===== config.mk =====
export PLATFORM = ihp-sg13g2
export DESIGN_NAME = cond_eval_unit_flat
export DESIGN_NICKNAME = d
export VERILOG_FILES = /design/src/rtl/cond_pkg.sv /design/src/rtl/cond_eval_unit_if.sv /design/src/rtl/cond_decode.sv /design/src/rtl/cond_eval_unit.sv /design/src/flat_wrapper.sv
export SDC_FILE = /design/constraint.sdc
export NUM_CORES = 1
export LEC_CHECK = 0
export BUFFER_PORTS_ARGS = -buffer_cell sg13g2_buf_2
export CAP_MARGIN = 10
export CORE_ASPECT_RATIO = 1.2
export CORE_UTILIZATION = 40
export DETAILED_ROUTE_END_ITERATION = 10
export GPL_ROUTABILITY_DRIVEN = 0
export SLEW_MARGIN = 20
export SYNTH_ARGS = -nofsm -noshare
export SYNTH_HDL_FRONTEND = slang
export SYNTH_HIERARCHICAL = 1
export SYNTH_SLANG_ARGS = --single-unit
export TNS_END_PERCENT = 30

===== constraint.sdc =====
create_clock -name clk -period 3 [get_ports clk]
set_input_delay 0.6 -clock clk [delete_from_list [all_inputs] [get_ports clk]]
set_output_delay 0.6 -clock clk [all_outputs]
set_load 0.005 [all_outputs]

===== src/rtl/cond_pkg.sv =====
// rtl/cond_pkg.sv - shared condition mnemonics and NZCV flag layout
package cond_pkg;

  localparam int NZCV_W = 4;

  localparam int FLAG_N = 3;
  localparam int FLAG_Z = 2;
  localparam int FLAG_C = 1;
  localparam int FLAG_V = 0;

  typedef enum logic [3:0] {
    EQ = 4'b0000, NE = 4'b0001, CS = 4'b0010, CC = 4'b0011,
    MI = 4'b0100, PL = 4'b0101, VS = 4'b0110, VC = 4'b0111,
    HI = 4'b1000, LS = 4'b1001, GE = 4'b1010, LT = 4'b1011,
    GT = 4'b1100, LE = 4'b1101, AL = 4'b1110, NV = 4'b1111
  } cond_e;

endpackage


===== src/rtl/cond_eval_unit_if.sv =====
// rtl/cond_eval_unit_if.sv - ID/EXE condition-evaluation bundle; master is the pipeline, slave the unit
interface cond_eval_unit_if #(
  parameter int NUM_SLOTS = 1,
  parameter int CNT_W     = 16
);
  import cond_pkg::*;

  logic                   flag_we;
  logic [NZCV_W-1:0]      flag_in;
  logic                   stall;
  logic                   flush;
  logic [NUM_SLOTS-1:0]   in_valid;
  logic [4*NUM_SLOTS-1:0] cond_in;
  logic [NUM_SLOTS-1:0]   out_valid;
  logic [NUM_SLOTS-1:0]   cond_pass;
  logic [NUM_SLOTS-1:0]   cond_illegal;
  logic [NZCV_W-1:0]      flags_out;
  logic [CNT_W-1:0]       squash_cnt;

  modport master (
    output flag_we, flag_in, stall, flush, in_valid, cond_in,
    input  out_valid, cond_pass, cond_illegal, flags_out, squash_cnt
  );

  modport slave (
    input  flag_we, flag_in, stall, flush, in_valid, cond_in,
    output out_valid, cond_pass, cond_illegal, flags_out, squash_cnt
  );

endinterface


===== src/rtl/cond_decode.sv =====
// rtl/cond_decode.sv - combinational ARM condition-field evaluator for one slot
module cond_decode
  import cond_pkg::*;
(
  input  logic [3:0]        cond,
  input  logic [NZCV_W-1:0] flags,
  output logic              pass,
  output logic              illegal
);

  logic n, z, c, v;

  assign n = flags[FLAG_N];
  assign z = flags[FLAG_Z];
  assign c = flags[FLAG_C];
  assign v = flags[FLAG_V];

  always_comb begin
    pass    = 1'b0;
    illegal = 1'b0;
    case (cond)
      EQ: pass = z;
      NE: pass = ~z;
      CS: pass = c;
      CC: pass = ~c;
      MI: pass = n;
      PL: pass = ~n;
      VS: pass = v;
      VC: pass = ~v;
      HI: pass = c & ~z;
      LS: pass = ~c | z;
      GE: pass = (n == v);
      LT: pass = (n != v);
      GT: pass = ~z & (n == v);
      LE: pass = z | (n != v);
      AL: pass = 1'b1;
      // reserved code never commits and is flagged instead
      NV: illegal = 1'b1;
      default: illegal = 1'b1;
    endcase
  end

endmodule


===== src/rtl/cond_eval_unit.sv =====
// rtl/cond_eval_unit.sv - NZCV status register plus registered multi-slot condition evaluation
// Optional same-cycle flag forwarding: COND_FLAG_BYPASS_EN
module cond_eval_unit
  import cond_pkg::*;
#(
  parameter int NUM_SLOTS = 1,
  parameter int CNT_W     = 16
) (
  input logic              clk,
  input logic              rst,
  cond_eval_unit_if.slave  bus
);

  logic [NZCV_W-1:0]    flags_q;
  logic [NZCV_W-1:0]    eval_flags;
  logic [NUM_SLOTS-1:0] eval;
  logic [NUM_SLOTS-1:0] illegal;
  logic [NUM_SLOTS-1:0] valid_q;
  logic [NUM_SLOTS-1:0] pass_q;
  logic [NUM_SLOTS-1:0] illegal_q;
  logic [CNT_W-1:0]     cnt_q;
  logic [2:0]           nfail;
  logic [CNT_W:0]       cnt_sum;
  logic [CNT_W-1:0]     cnt_next;

`ifdef COND_FLAG_BYPASS_EN
  assign eval_flags = bus.flag_we ? bus.flag_in : flags_q;
`else
  assign eval_flags = flags_q;
`endif

  for (genvar i = 0; i < NUM_SLOTS; i++) begin : g_slot
    cond_decode u_decode (
      .cond    (bus.cond_in[4*i +: 4]),
      .flags   (eval_flags),
      .pass    (eval[i]),
      .illegal (illegal[i])
    );
  end

  always_comb begin
    nfail = '0;
    for (int s = 0; s < NUM_SLOTS; s++) begin
      nfail = nfail + 3'(bus.in_valid[s] & ~eval[s]);
    end
  end

  // one spare bit catches the overflow so the counter clamps instead of wrapping
  assign cnt_sum  = {1'b0, cnt_q} + (CNT_W+1)'(nfail);
  assign cnt_next = cnt_sum[CNT_W] ? {CNT_W{1'b1}} : cnt_sum[CNT_W-1:0];

  always_ff @(posedge clk) begin
    if (rst) begin
      flags_q <= '0;
    end else if (bus.flag_we) begin
      flags_q <= bus.flag_in;
    end
  end

  always_ff @(posedge clk) begin
    if (rst) begin
      valid_q   <= '0;
      pass_q    <= '0;
      illegal_q <= '0;
      cnt_q     <= '0;
    end else if (bus.flush) begin
      valid_q   <= '0;
      pass_q    <= '0;
      illegal_q <= '0;
    end else if (!bus.stall) begin
      valid_q   <= bus.in_valid;
      pass_q    <= bus.in_valid & eval;
      illegal_q <= bus.in_valid & illegal;
      cnt_q     <= cnt_next;
    end
  end

  assign bus.out_valid    = valid_q;
  assign bus.cond_pass    = pass_q;
  assign bus.cond_illegal = illegal_q;
  assign bus.flags_out    = flags_q;
  assign bus.squash_cnt   = cnt_q;

endmodule


===== src/flat_wrapper.sv =====
// flat-port wrapper written by rule: the top's interface ports become plain ports
module cond_eval_unit_flat import cond_pkg::*;
#(
  parameter int NUM_SLOTS = 1,
  parameter int CNT_W     = 16
)
  (clk, rst, bus_flag_we, bus_flag_in, bus_stall, bus_flush, bus_in_valid, bus_cond_in, bus_out_valid, bus_cond_pass, bus_cond_illegal, bus_flags_out, bus_squash_cnt);
  cond_eval_unit_if #(.NUM_SLOTS(NUM_SLOTS), .CNT_W(CNT_W)) bus_i ();
  input logic clk;
  input logic rst;
  input wire logic [$bits(bus_i.flag_we)-1:0] bus_flag_we;
  input wire logic [$bits(bus_i.flag_in)-1:0] bus_flag_in;
  input wire logic [$bits(bus_i.stall)-1:0] bus_stall;
  input wire logic [$bits(bus_i.flush)-1:0] bus_flush;
  input wire logic [$bits(bus_i.in_valid)-1:0] bus_in_valid;
  input wire logic [$bits(bus_i.cond_in)-1:0] bus_cond_in;
  output wire logic [$bits(bus_i.out_valid)-1:0] bus_out_valid;
  output wire logic [$bits(bus_i.cond_pass)-1:0] bus_cond_pass;
  output wire logic [$bits(bus_i.cond_illegal)-1:0] bus_cond_illegal;
  output wire logic [$bits(bus_i.flags_out)-1:0] bus_flags_out;
  output wire logic [$bits(bus_i.squash_cnt)-1:0] bus_squash_cnt;
  assign bus_i.flag_we = bus_flag_we;
  assign bus_i.flag_in = bus_flag_in;
  assign bus_i.stall = bus_stall;
  assign bus_i.flush = bus_flush;
  assign bus_i.in_valid = bus_in_valid;
  assign bus_i.cond_in = bus_cond_in;
  assign bus_out_valid = bus_i.out_valid;
  assign bus_cond_pass = bus_i.cond_pass;
  assign bus_cond_illegal = bus_i.cond_illegal;
  assign bus_flags_out = bus_i.flags_out;
  assign bus_squash_cnt = bus_i.squash_cnt;
  cond_eval_unit #(.NUM_SLOTS(NUM_SLOTS), .CNT_W(CNT_W)) u_core (.clk(clk), .rst(rst), .bus(bus_i));
endmodule

# Yosys cells after proc, flatten, opt, wreduce, memory -nomap -nowiden
# Cells that the tools add are included.
# classes
n_addsub,1
eq_ne,17
n_mux,3
bitwise_logic,14
reduce_logical,3
# ops
operator,count
$eq A4 B4 Y1 const B,8
$add A16 B3 Y17,1
$eq A4 B3 Y1 const B,4
$mux W16,1
$pmux W1 S15,1
$eq A4 B2 Y1 const B,2
$not A1 Y1,6
$and A1 B1 Y1,4
$eq A4 B1 Y1 const B,1
$logic_not A4 Y1,1
$and A1 B3 Y3,1
$not A1 Y3,1
$or A1 B1 Y1,2
$reduce_and A2 Y1,1
$reduce_or A2 Y1,1
$eq A1 B1 Y1,1
$mux W1,1
$ne A1 B1 Y1,1
# word_totals
reg_bits,23
out_inout_bits,23
elab_cells,43

# Depth between registers and ports, before layout
# Gate-level depths: netlist of the first run.
# logic_depth
ltp_word,7
mapped_depth,10
ltp_nobuf,9

# Modules after synthesis
# Netlist of the first run, hierarchy kept.
# by_module_without_submodules
module,n_inst,cells_each,area_per_inst_um2,seq_area_each_um2
cond_eval_unit,1,121,2086.5,1126.7
cond_decode,1,26,261.3,0.0

# Worst setup path after synthesis of the first run
# Ideal clock, no wire load.
# synth_path
kind,input -> register
startpoint,input port bus_cond_in[1]
endpoint,register u_core.cnt_q[14] (netlist: u_core/bus.squash_cnt[14])
t_arrival_ps,1804
slack_ps,1058
stages,10
n_path_buf,1
cell_sequence,nor2b_1 nor2b_1 or4_1 nand4_1 nand3_1 or2_1 buf_1 nor3_2 nand4_1 a221oi_1
# synth_between
elab_chain_cells,6
# synth_rtl
element,line_no,rtl
"start, declared",flat_wrapper.sv:16,input wire logic [$bits(bus_i.cond_in)-1:0] bus_cond_in;
"$eq A4 B4 Y1, or another cell as far along",cond_decode.sv:21,case (cond)
$pmux W1 S15 (*),cond_decode.sv:21,
via u_core.eval,cond_eval_unit.sv:16,logic [NUM_SLOTS-1:0] eval;
$not A1 Y3 (*),cond_eval_unit.sv:44,nfail = nfail + 3'(bus.in_valid[s] & ~eval[s]);
$and A1 B3 Y3 (*),cond_eval_unit.sv:44,
$add A16 B3 Y17 (*),cond_eval_unit.sv:49,"assign cnt_sum = {1'b0, cnt_q} + (CNT_W+1)'(nfail);"
$mux W16 (*),cond_eval_unit.sv:50,assign cnt_next = cnt_sum[CNT_W] ? {CNT_W{1'b1}} : cnt_sum[CNT_W-1:0];
"end signal, assigned",cond_eval_unit.sv:74,cnt_q <= cnt_next;
"end, declared",cond_eval_unit.sv:21,logic [CNT_W-1:0] cnt_q;
# Mark *: on every way through the listed nets, which the timed path passes. The rest lies on a longest branch.
# A chain may end at the register's enable or synchronous reset.

# Worst setup path in the final report of the first run
# layout_path
startpoint,input port bus_cond_in[1]
endpoint,register u_core.cnt_q[2] (netlist: u_core/bus.squash_cnt[2])
# The elaborated chain is that of the path after synthesis.

==> results of run 1 <==
-- stage by stage --
| step | instances | utilization [%] |
|---|---|---|
| after floorplan | 169 | - |
| after global placement | 204 | 51.2 |
| after CTS | 210 | 52.6 |
| after global routing | 210 | 52.6 |
| after detailed placement | 204 | 51.2 |
| final | 210 | 52.6 |
-- registers in the layout (all words and copies together) (netlist names) --
name / cells
u_core/bus.flags_out: 4
u_core/bus.out_valid: 1
u_core/bus.cond_illegal: 1
u_core/bus.squash_cnt: 16
u_core/bus.cond_pass: 1
-- synthesized netlist by cell type, drive strengths merged --
cell    number  area share, %
nand2       10            3.1
nand3b       1           0.54
nor3        11            4.6
nor2         6            1.9
a221oi       5            3.1
tiehi        1           0.31
dfrbpq      23             48
and3         2            1.1
a21o         1           0.54
or4          1           0.62
nand4        6            2.8
mux4         1            1.6
nand3        9            3.5
and2         4            1.5
xnor2        5            3.1
a22oi        2           0.92
a21oi       12            4.6
nand2b       6            2.3
nor2b        4            1.5
and4         2            1.2
buf          4            1.2
or2          2           0.77
xor2         1           0.62
nor4         8            4.6
inv         12            2.8
o21ai        8            3.1
-- cells by family after synthesis --
group | Yosys count | share of synthesized area [%]
DFF | 23 | 48.0
and+or+nand+nor | 72 | 30.1
AOI/OAI and AO/OA | 28 | 12.3
buffers and inverters | 16 | 4.02
muxes | 1 | 1.62
xor gates and xnor gates | 6 | 3.71
other | 1 | 0.309
-- path summary, 6_finish.rpt --
path / endpoint / slack [ps] / depth (start not counted)
worst max register to register: u_core/bus.squash_cnt[2] / 1180 / 9
worst min-delay path: u_core/bus.out_valid / 320 / 2
worst min register to register: u_core/bus.out_valid / 320 / 2
worst max-delay path: u_core/bus.squash_cnt[2] / 1000 / 10
-- final cells by class --
| class | instances | area, sq um |
|---|---|---|
| clock inverters | 1 | 5.44 |
| tie cells | 23 | 167 |
| fillers | 342 | 2620 |
| inverters | 12 | 65.3 |
| multi-input cells | 107 | 1120 |
| repair buffers | 39 | 348 |
| clock buffers | 5 | 72.6 |
| flip-flops and latches | 23 | 1130 |
-- tightest hold or removal path: stages (launching register included) --
cell,delay [ps]
dfrbpq_1,180
a21oi_1,70
nor3_1,40
-- report_power, final --
part,switching (mW),total (mW),internal [mW]
Combinational,0.0215,0.0377,0.0162
Sequential,0.00292,0.421,0.419
Clock,0.0653,0.128,0.0624
-- layer usage --
| metal | share of wire, % | vias to the layer above | track usage, % |
|---|---|---|---|
| Metal5 | 0 | - | 0 |
| Metal4 | 2.9 | 0 | 0 |
| Metal3 | 39 | 27 | 7.23 |
| Metal2 | 58 | 532 | 14.6 |
| Metal1 | - | 652 | - |
==> summary.txt, run 1 <==
Worst setup path
  – CP Data Arrival Time: 2060 ps
  – Critical R2R Launch: u_core/bus.flags_out[3]
  – WS Path Type: in -> reg
  – Crit path cell chain: buf_2 -> nor2b_1 -> nor2b_1 -> or4_1 -> nand4_1 -> nand3_1 -> or2_1 -> nor3_2 -> nand3b_1 -> o21ai_1
  – CP max stage delay: 280 ps
  – Startpoint Class: input port
  – Max FO, Critical Path: 8
  – WP data required: 3060 ps
  – Crit path buf inv count: 1
  – Cell family with most CP delay: simple AND/OR/NAND/NOR gates
  – CP max stage cell: nand3b_1
  – Crit end category: flip-flop
  – Critical Path Start: bus_cond_in[1]
  – CP dominant cell by count: nor2b_1

Placement
  – DP HPWL: 3590 um
  – Place WS: about 800 ps
  – Port Buffer Count: 36
  – Placed Area: 2830 sq um

STA
  – Slew @ Worst Pin: 312 ps
  – Final slew viol count: 0
  – WHS: around 320 ps
  – Setup ws final: 1000 ps
  – Setup TNS: 0 ps
  – Final Cycle Share: about two thirds
  – Fmax: 500 MHz
  – Relative slew margins: between 80 and 90%
  – Worst Clk Skew: 1.65 ps
  – Final Critical Period: approximately 2000 ps
  – RSZ-0062 raised after global routing: no
  – Final hold vios: 0
  – Max-fanout violation count: 0
  – # setup viols final: 0

Yosys
  – FF+latch count, synth: 23
  – Synthesis Warnings: 5
  – Post-synthesis cell area: 2350 sq um
  – Sequential share of the synthesized area: 48.0%
  – Synth cell types: 28
  – Mean post-synth cell area: 16.0 sq um
  – Cells after Synth: 147

Finish
  – Fraction of layout cells with a size suffix above 1: 21.0%
  – Synth-to-Final Area Change: 23.7%
  – Fin area: 2900 sq um
  – Final #Nets: 225
  – Commonest non-fill, non-tap cell in the layout: buf_2
  – Most frequent cells in the layout: buf_2 (36), dfrbpq_1 (23), tiehi (23)
  – Antenna diodes: 0

Power and ir drop
  – Worst vdd ir: 1.55 mV
  – Power per cell area: 202 nW/um^2
  – Pwr Total: 0.587 mW
  – Leak: 170 nW

Die
  – Initial Utilization: 42.5%
  – Die Area: 12500 sq um
  – Die X: approximately 100 um
  – Core Area: 5520 sq um
  – Num rows: 21
  – DIE HEIGHT: 119 um
  – # Taps: 0
  – Ports: 37

Global route
  – Total track usage: 5.22%
  – Gr ovfl total: 0
  – First-pass GRT wire length: 7140 um
  – Initial antenna violation count: 0
  – Number of global-route vias before repair: about 1200
  – Pin count of the biggest net entering global routing: 9

Route
  – WL Metal3: 1790 um
  – Pre-antenna DRT Iters: 4
  – DR WL Metal4: around 130 um
  – Drt via density: about 5.8
  – WL/cell: approximately 22 um
  – Metal2 Wirelength: 2640 um
  – Routed wire length: 4560 um
  – DRC: 0
  – Vias post-DR: 1211
  – ANT nets after route: 0
  – First DRT Iteration DRCs: 57

CTS
  – CTS sink count: 23
  – CTS buffer count: 5
  – # resized after CTS: 0
  – Clock buffer depth: 2
  – Worst-path clk slew: about 40 ps
  – CTS tree: built
  – Hold-fix buffers at CTS: 0
  – Clk Latency, worst-skew pair: roughly 190 ps
  – H-tree depth: 2
  – Root Buffer: buf_4
  – Total setup buffers inserted after CTS: 0

Run status
  – Status: complete, no violations

Min path
  – HP Class: reg -> reg
  – Hold_sp: u_core/bus.out_valid

Run
  – Max-Cap Viols: 0
Power figures use the tool's default switching activity.
==> inputs of run 2 (changes only) <==
Settings changed: PLACE_DENSITY set to 0.66.
Clock period 3 ns to 1.65 ns, I/O delays scaled along.
==> summary.txt, run 2 (synthesized netlist as in run 1, its figures left out) <==
STA
  – Slew @ Worst Pin: 378 ps
  – Fmax: 621 MHz
  – Worst Clk Skew: approximately 4.7 ps
  – # setup viols final: 0
  – RSZ-0062 raised after global routing: yes
  – Max-fanout violation count: 0
  – Final hold vios: 0
  – Relative slew margins: 84.9%
  – Final slew viol count: 0
  – Setup ws final: 39.6 ps
  – Final Cycle Share: a little over nine tenths
  – Setup TNS: 0 ps
  – Final Critical Period: between 1500 and 2000 ps

Worst setup path
  – Crit path cell chain: xor2_1 -> nor2b_1 -> or4_1 -> nand3_1 -> nand3_1 -> or2_2 -> buf_1 -> nor4_1 -> xnor2_1 -> o21ai_1
  – CP max stage delay: 220 ps
  – CP max stage cell: nor4_1
  – WP data required: 1720 ps
  – CP dominant cell by count: nand3_1
  – WS Path Type: reg -> reg
  – Cell family with most CP delay: simple AND/OR/NAND/NOR gates
  – Crit end category: flip-flop
  – Startpoint Class: flip-flop
  – Max FO, Critical Path: 4
  – Crit path buf inv count: 1
  – CP Data Arrival Time: 1680 ps

Die
  – Die Area: 12500 sq um
  – Die X: roughly 100 um
  – Core Area: 5520 sq um
  – Initial Utilization: 42.5%
  – Ports: 37
  – # Taps: 0
  – DIE HEIGHT: roughly 120 um
  – Num rows: 21

Global route
  – First-pass GRT wire length: 7780 um
  – Gr ovfl total: 0
  – Total track usage: 5.74%
  – Pin count of the biggest net entering global routing: 9
  – Number of global-route vias before repair: about 1300
  – Initial antenna violation count: 0

Finish
  – Most frequent cells in the layout: buf_2 (36), tiehi (23), dfrbpq_1 (22)
  – Fin cells: 230
  – Commonest non-fill, non-tap cell in the layout: buf_2
  – Fraction of layout cells with a size suffix above 1: 23.9%
  – Antenna diodes: 0
  – Max reg flops: 16
  – Final #Nets: 245
  – Synth-to-Final Area Change: 33.1%

CTS
  – CTS buffer count: 5
  – Clock buffer depth: 2
  – Root Buffer: buf_4
  – Worst-path clk slew: 40 ps
  – Hold-fix buffers at CTS: 0
  – H-tree depth: 2
  – CTS tree: built
  – Clk Latency, worst-skew pair: 190 ps
  – CTS sink count: 23

Route
  – DRC: 0
  – Metal2 Wirelength: 2820 um
  – WL Metal3: ~1800 um
  – DR WL Metal4: about 180 um
  – Drt via density: 5.60
  – Pre-antenna DRT Iters: 4
  – WL/cell: about 21 um
  – ANT nets after route: 0
  – Routed wire length: 4850 um
  – First DRT Iteration DRCs: 90
  – Vias post-DR: between 1000 and 1500

Power and ir drop
  – Pwr Total: 1.08 mW
  – Leak: 158 nW
  – Power per cell area: between 300 and 400 nW/um^2
  – Worst vdd ir: 3.53 mV

Placement
  – Place WS: -115 ps
  – Dpl cells: roughly 220
  – Port Buffer Count: 36
  – DP HPWL: slightly below 4000 um

Run status
  – Status: complete, no violations

Min path
  – HP Class: in -> reg

Run
  – Max-Cap Viols: 0
-- run 2: changes by cell type in the layout (fill, tap and decap cells not counted), sizes merged --
cell  delta
buf     +20
-- run 2: per-layer routing --
layer   vias up  track usage (%)  part of all wire (%)
Metal2      553             15.8                    58
Metal5        -                0                     0
Metal1      696                -                     -
Metal3       38             8.05                    38
Metal4        0            0.116                   3.7
-- run 2: layout make-up --
type / count / area, sq um
clock buffers: 5 / 72.6
clock inverters: 1 / 5.44
fillers: 336 / 2400
inverters: 12 / 65.3
multi-input cells: 107 / 1160
flip-flops and latches: 23 / 1130
tie cells: 23 / 167
repair buffers: 59 / 524
-- run 2: worst reg2reg max path, stage by stage, from the launching register on --
cell and delay [ps]:
dfrbpq_1 190, xor2_1 160, nor2b_1 70, or4_1 210
nand3_1 50, nand3_1 90, or2_2 180, buf_1 100
nor4_1 220, xnor2_1 150, o21ai_1 70
-- run 2: final timing paths --
path / start / end / slack [ps] / depth (start not counted)
max: u_core/bus.flags_out[3] / u_core/bus.squash_cnt[7] / 40 / 10
min: bus_flush / u_core/bus.cond_pass / 290 / 2
max reg2reg: u_core/bus.flags_out[3] / u_core/bus.squash_cnt[7] / 40 / 10
min reg2reg: u_core/bus.squash_cnt[15] / u_core/bus.squash_cnt[15] / 330 / 2
-- run 2: through the flow --
stage	hold slack, ps	instance area, sq um	utilization, %
final	289	3120	56.6
after global routing	280	3120	56.6
after CTS	279	3080	55.7
after detailed placement	322	2990	54.1
after global placement	308	2990	54.1
after floorplan	290	2510	-
-- run 2: timing repair --
item / in CTS / in global routing
setup buffers: 0 / 2
gates resized for setup: 1 / 7
pin swaps: 0 / 12
endpoints found under the setup margin: 1 / 16
-- run 2: power breakdown --
| group | switching (mW) | internal, mW | total (mW) |
|---|---|---|---|
| combinational | 0.0447 | 0.0378 | 0.0825 |
| clock | 0.116 | 0.113 | 0.229 |
| sequential | 0.00429 | 0.761 | 0.766 |
==> inputs of run 3 (changes only) <==
==> constraint.sdc (replaced) <==
create_clock -name clk -period 1.65 [get_ports clk]
set_input_delay 0.0825 -clock clk [delete_from_list [all_inputs] [get_ports clk]]
set_output_delay 0.0825 -clock clk [all_outputs]
set_load 0.005 [all_outputs]
==> summary.txt, run 3 (synthesized netlist as in run 1, its figures left out) <==
Min path
  – HP Class: in -> reg

STA
  – # setup viols final: 0
  – Max-fanout violation count: 0
  – Slew @ Worst Pin: 350 ps
  – RSZ-0062 raised after global routing: yes
  – Setup ws final: between 40 and 50 ps
  – Final hold vios: 0
  – Worst Clk Skew: 6.80 ps
  – Final Cycle Share: a little over nine tenths
  – Relative slew margins: 86.0%
  – Fmax: about 620 MHz
  – Setup TNS: 0 ps
  – Final slew viol count: 0
  – Final Critical Period: 1610 ps

Finish
  – Final core utilization: roughly 55%
  – Fin cells: approximately 220
  – Commonest non-fill, non-tap cell in the layout: buf_2
  – Antenna diodes: 0
  – Most frequent cells in the layout: buf_2 (37), tiehi (23), dfrbpq_1 (21)
  – Layout fillers: approximately 320
  – Final #Nets: 237
  – Max reg flops: 16
  – Synth-to-Final Area Change: 28.6%
  – Fin area: 3020 sq um
  – Fraction of layout cells with a size suffix above 1: 23.4%

Route
  – Drt via density: ~5.6
  – Pre-antenna DRT Iters: 4
  – Vias post-DR: 1236
  – ANT nets after route: 0
  – DR WL Metal4: approximately 150 um
  – DRC: 0
  – WL Metal3: 1790 um
  – First DRT Iteration DRCs: 60
  – WL/cell: 21.4 um
  – Routed wire length: 4750 um
  – Metal2 Wirelength: 2810 um

Worst setup path
  – Max FO, Critical Path: 7
  – WS Path Type: reg -> reg
  – CP Data Arrival Time: 1680 ps
  – Startpoint Class: flip-flop
  – Crit end category: flip-flop
  – WP data required: approximately 1700 ps

Power and ir drop
  – Leak: between 150 and 200 nW
  – Worst vdd ir: 2.63 mV
  – Power per cell area: 359 nW/um^2

CTS
  – CTS buffer count: 5
  – Clock buffer depth: 2
  – Root Buffer: buf_4
  – Clk Latency, worst-skew pair: 200 ps
  – CTS sink count: 23
  – H-tree depth: 2
  – Worst-path clk slew: around 50 ps
  – CTS tree: built

Global route
  – Gr ovfl total: 0
  – Number of global-route vias before repair: about 1300
  – First-pass GRT wire length: about 7700 um
  – Total track usage: 5.65%
  – Initial antenna violation count: 0
  – Pin count of the biggest net entering global routing: 9

Die
  – Die Area: 12500 sq um
  – Num rows: 21
  – DIE HEIGHT: roughly 120 um
  – # Taps: 0
  – Die X: 105 um
  – Initial Utilization: 42.5%
  – Core Area: roughly 5500 sq um
  – Ports: 37

Placement
  – Place WS: -26.1 ps
  – DP HPWL: 3660 um
  – Placed Area: 2860 sq um
  – Dpl cells: ~210
  – Port Buffer Count: 36

Run
  – Max-Cap Viols: 0

Run status
  – Status: complete, no violations
==> run 3: changes by cell type in the layout (fill, tap and decap cells not counted), sizes merged <==
| cell | delta |
|---|---|
| buf | -8 |
==> run 3: through the flow <==
step | total power [mW] | hold slack, ps
finish | 1.08 | 37.0
global route | 1.13 | 31.2
CTS | 1.09 | 31.3
detailed placement | 0.846 | 243
global placement | 0.844 | 241
floorplan | 0.816 | 141
==> run 3: layout make-up <==
class / instances / area, sq um / area share, %
clock inverter: 1 / 5.44 / 0.180
multi-input combinational: 107 / 1140 / 37.8
clock buffer: 5 / 72.6 / 2.40
tie: 23 / 167 / 5.53
inverter: 12 / 65.3 / 2.16
timing repair buffer: 51 / 437 / 14.5
sequential: 23 / 1130 / 37.4
==> run 3: routing by layer <==
metal   share of wire, %  vias to the layer above  track usage [%]
Metal5                 0                        -                0
Metal3                38                       27             7.88
Metal1                 -                      679                -
Metal2                59                      530             15.3
Metal4               3.1                        0            0.348
==> run 3: report_power, final <==
part	total, mW	internal (mW)	switching [mW]
clock	0.240	0.114	0.126
combinational	0.0791	0.0353	0.0438
sequential	0.766	0.761	0.00445
==> run 3: critical path, cell delays in order, from the launching register on <==
cell      delay (ps)
dfrbpq_2         190
xor2_1           130
buf_1            110
nor3_1            90
o21ai_1          100
nand4_1           60
nand3_1           90
or2_2            180
nor3_2           200
buf_1            140
and4_1           160
nor3_1            40
==> run 3: timing repair <==
| item | in CTS | in global routing |
|---|---|---|
| pin swaps | 2 | 13 |
| setup buffers | 2 | 6 |
| setup endpoints to repair | 9 | 15 |
| hold buffers | 0 | 0 |
| gates resized for setup | 1 | 7 |
==> run 3: final timing paths <==
kind	depth (start not counted)	slack, ps	end	startpoint
worst max-delay path	11	40	u_core/bus.squash_cnt[11]	u_core/bus.flags_out[3]
worst min-delay path	2	40	u_core/bus.squash_cnt[15]	rst
worst max register to register	11	40	u_core/bus.squash_cnt[11]	u_core/bus.flags_out[3]
worst min register to register	2	310	u_core/bus.squash_cnt[15]	u_core/bus.squash_cnt[15]
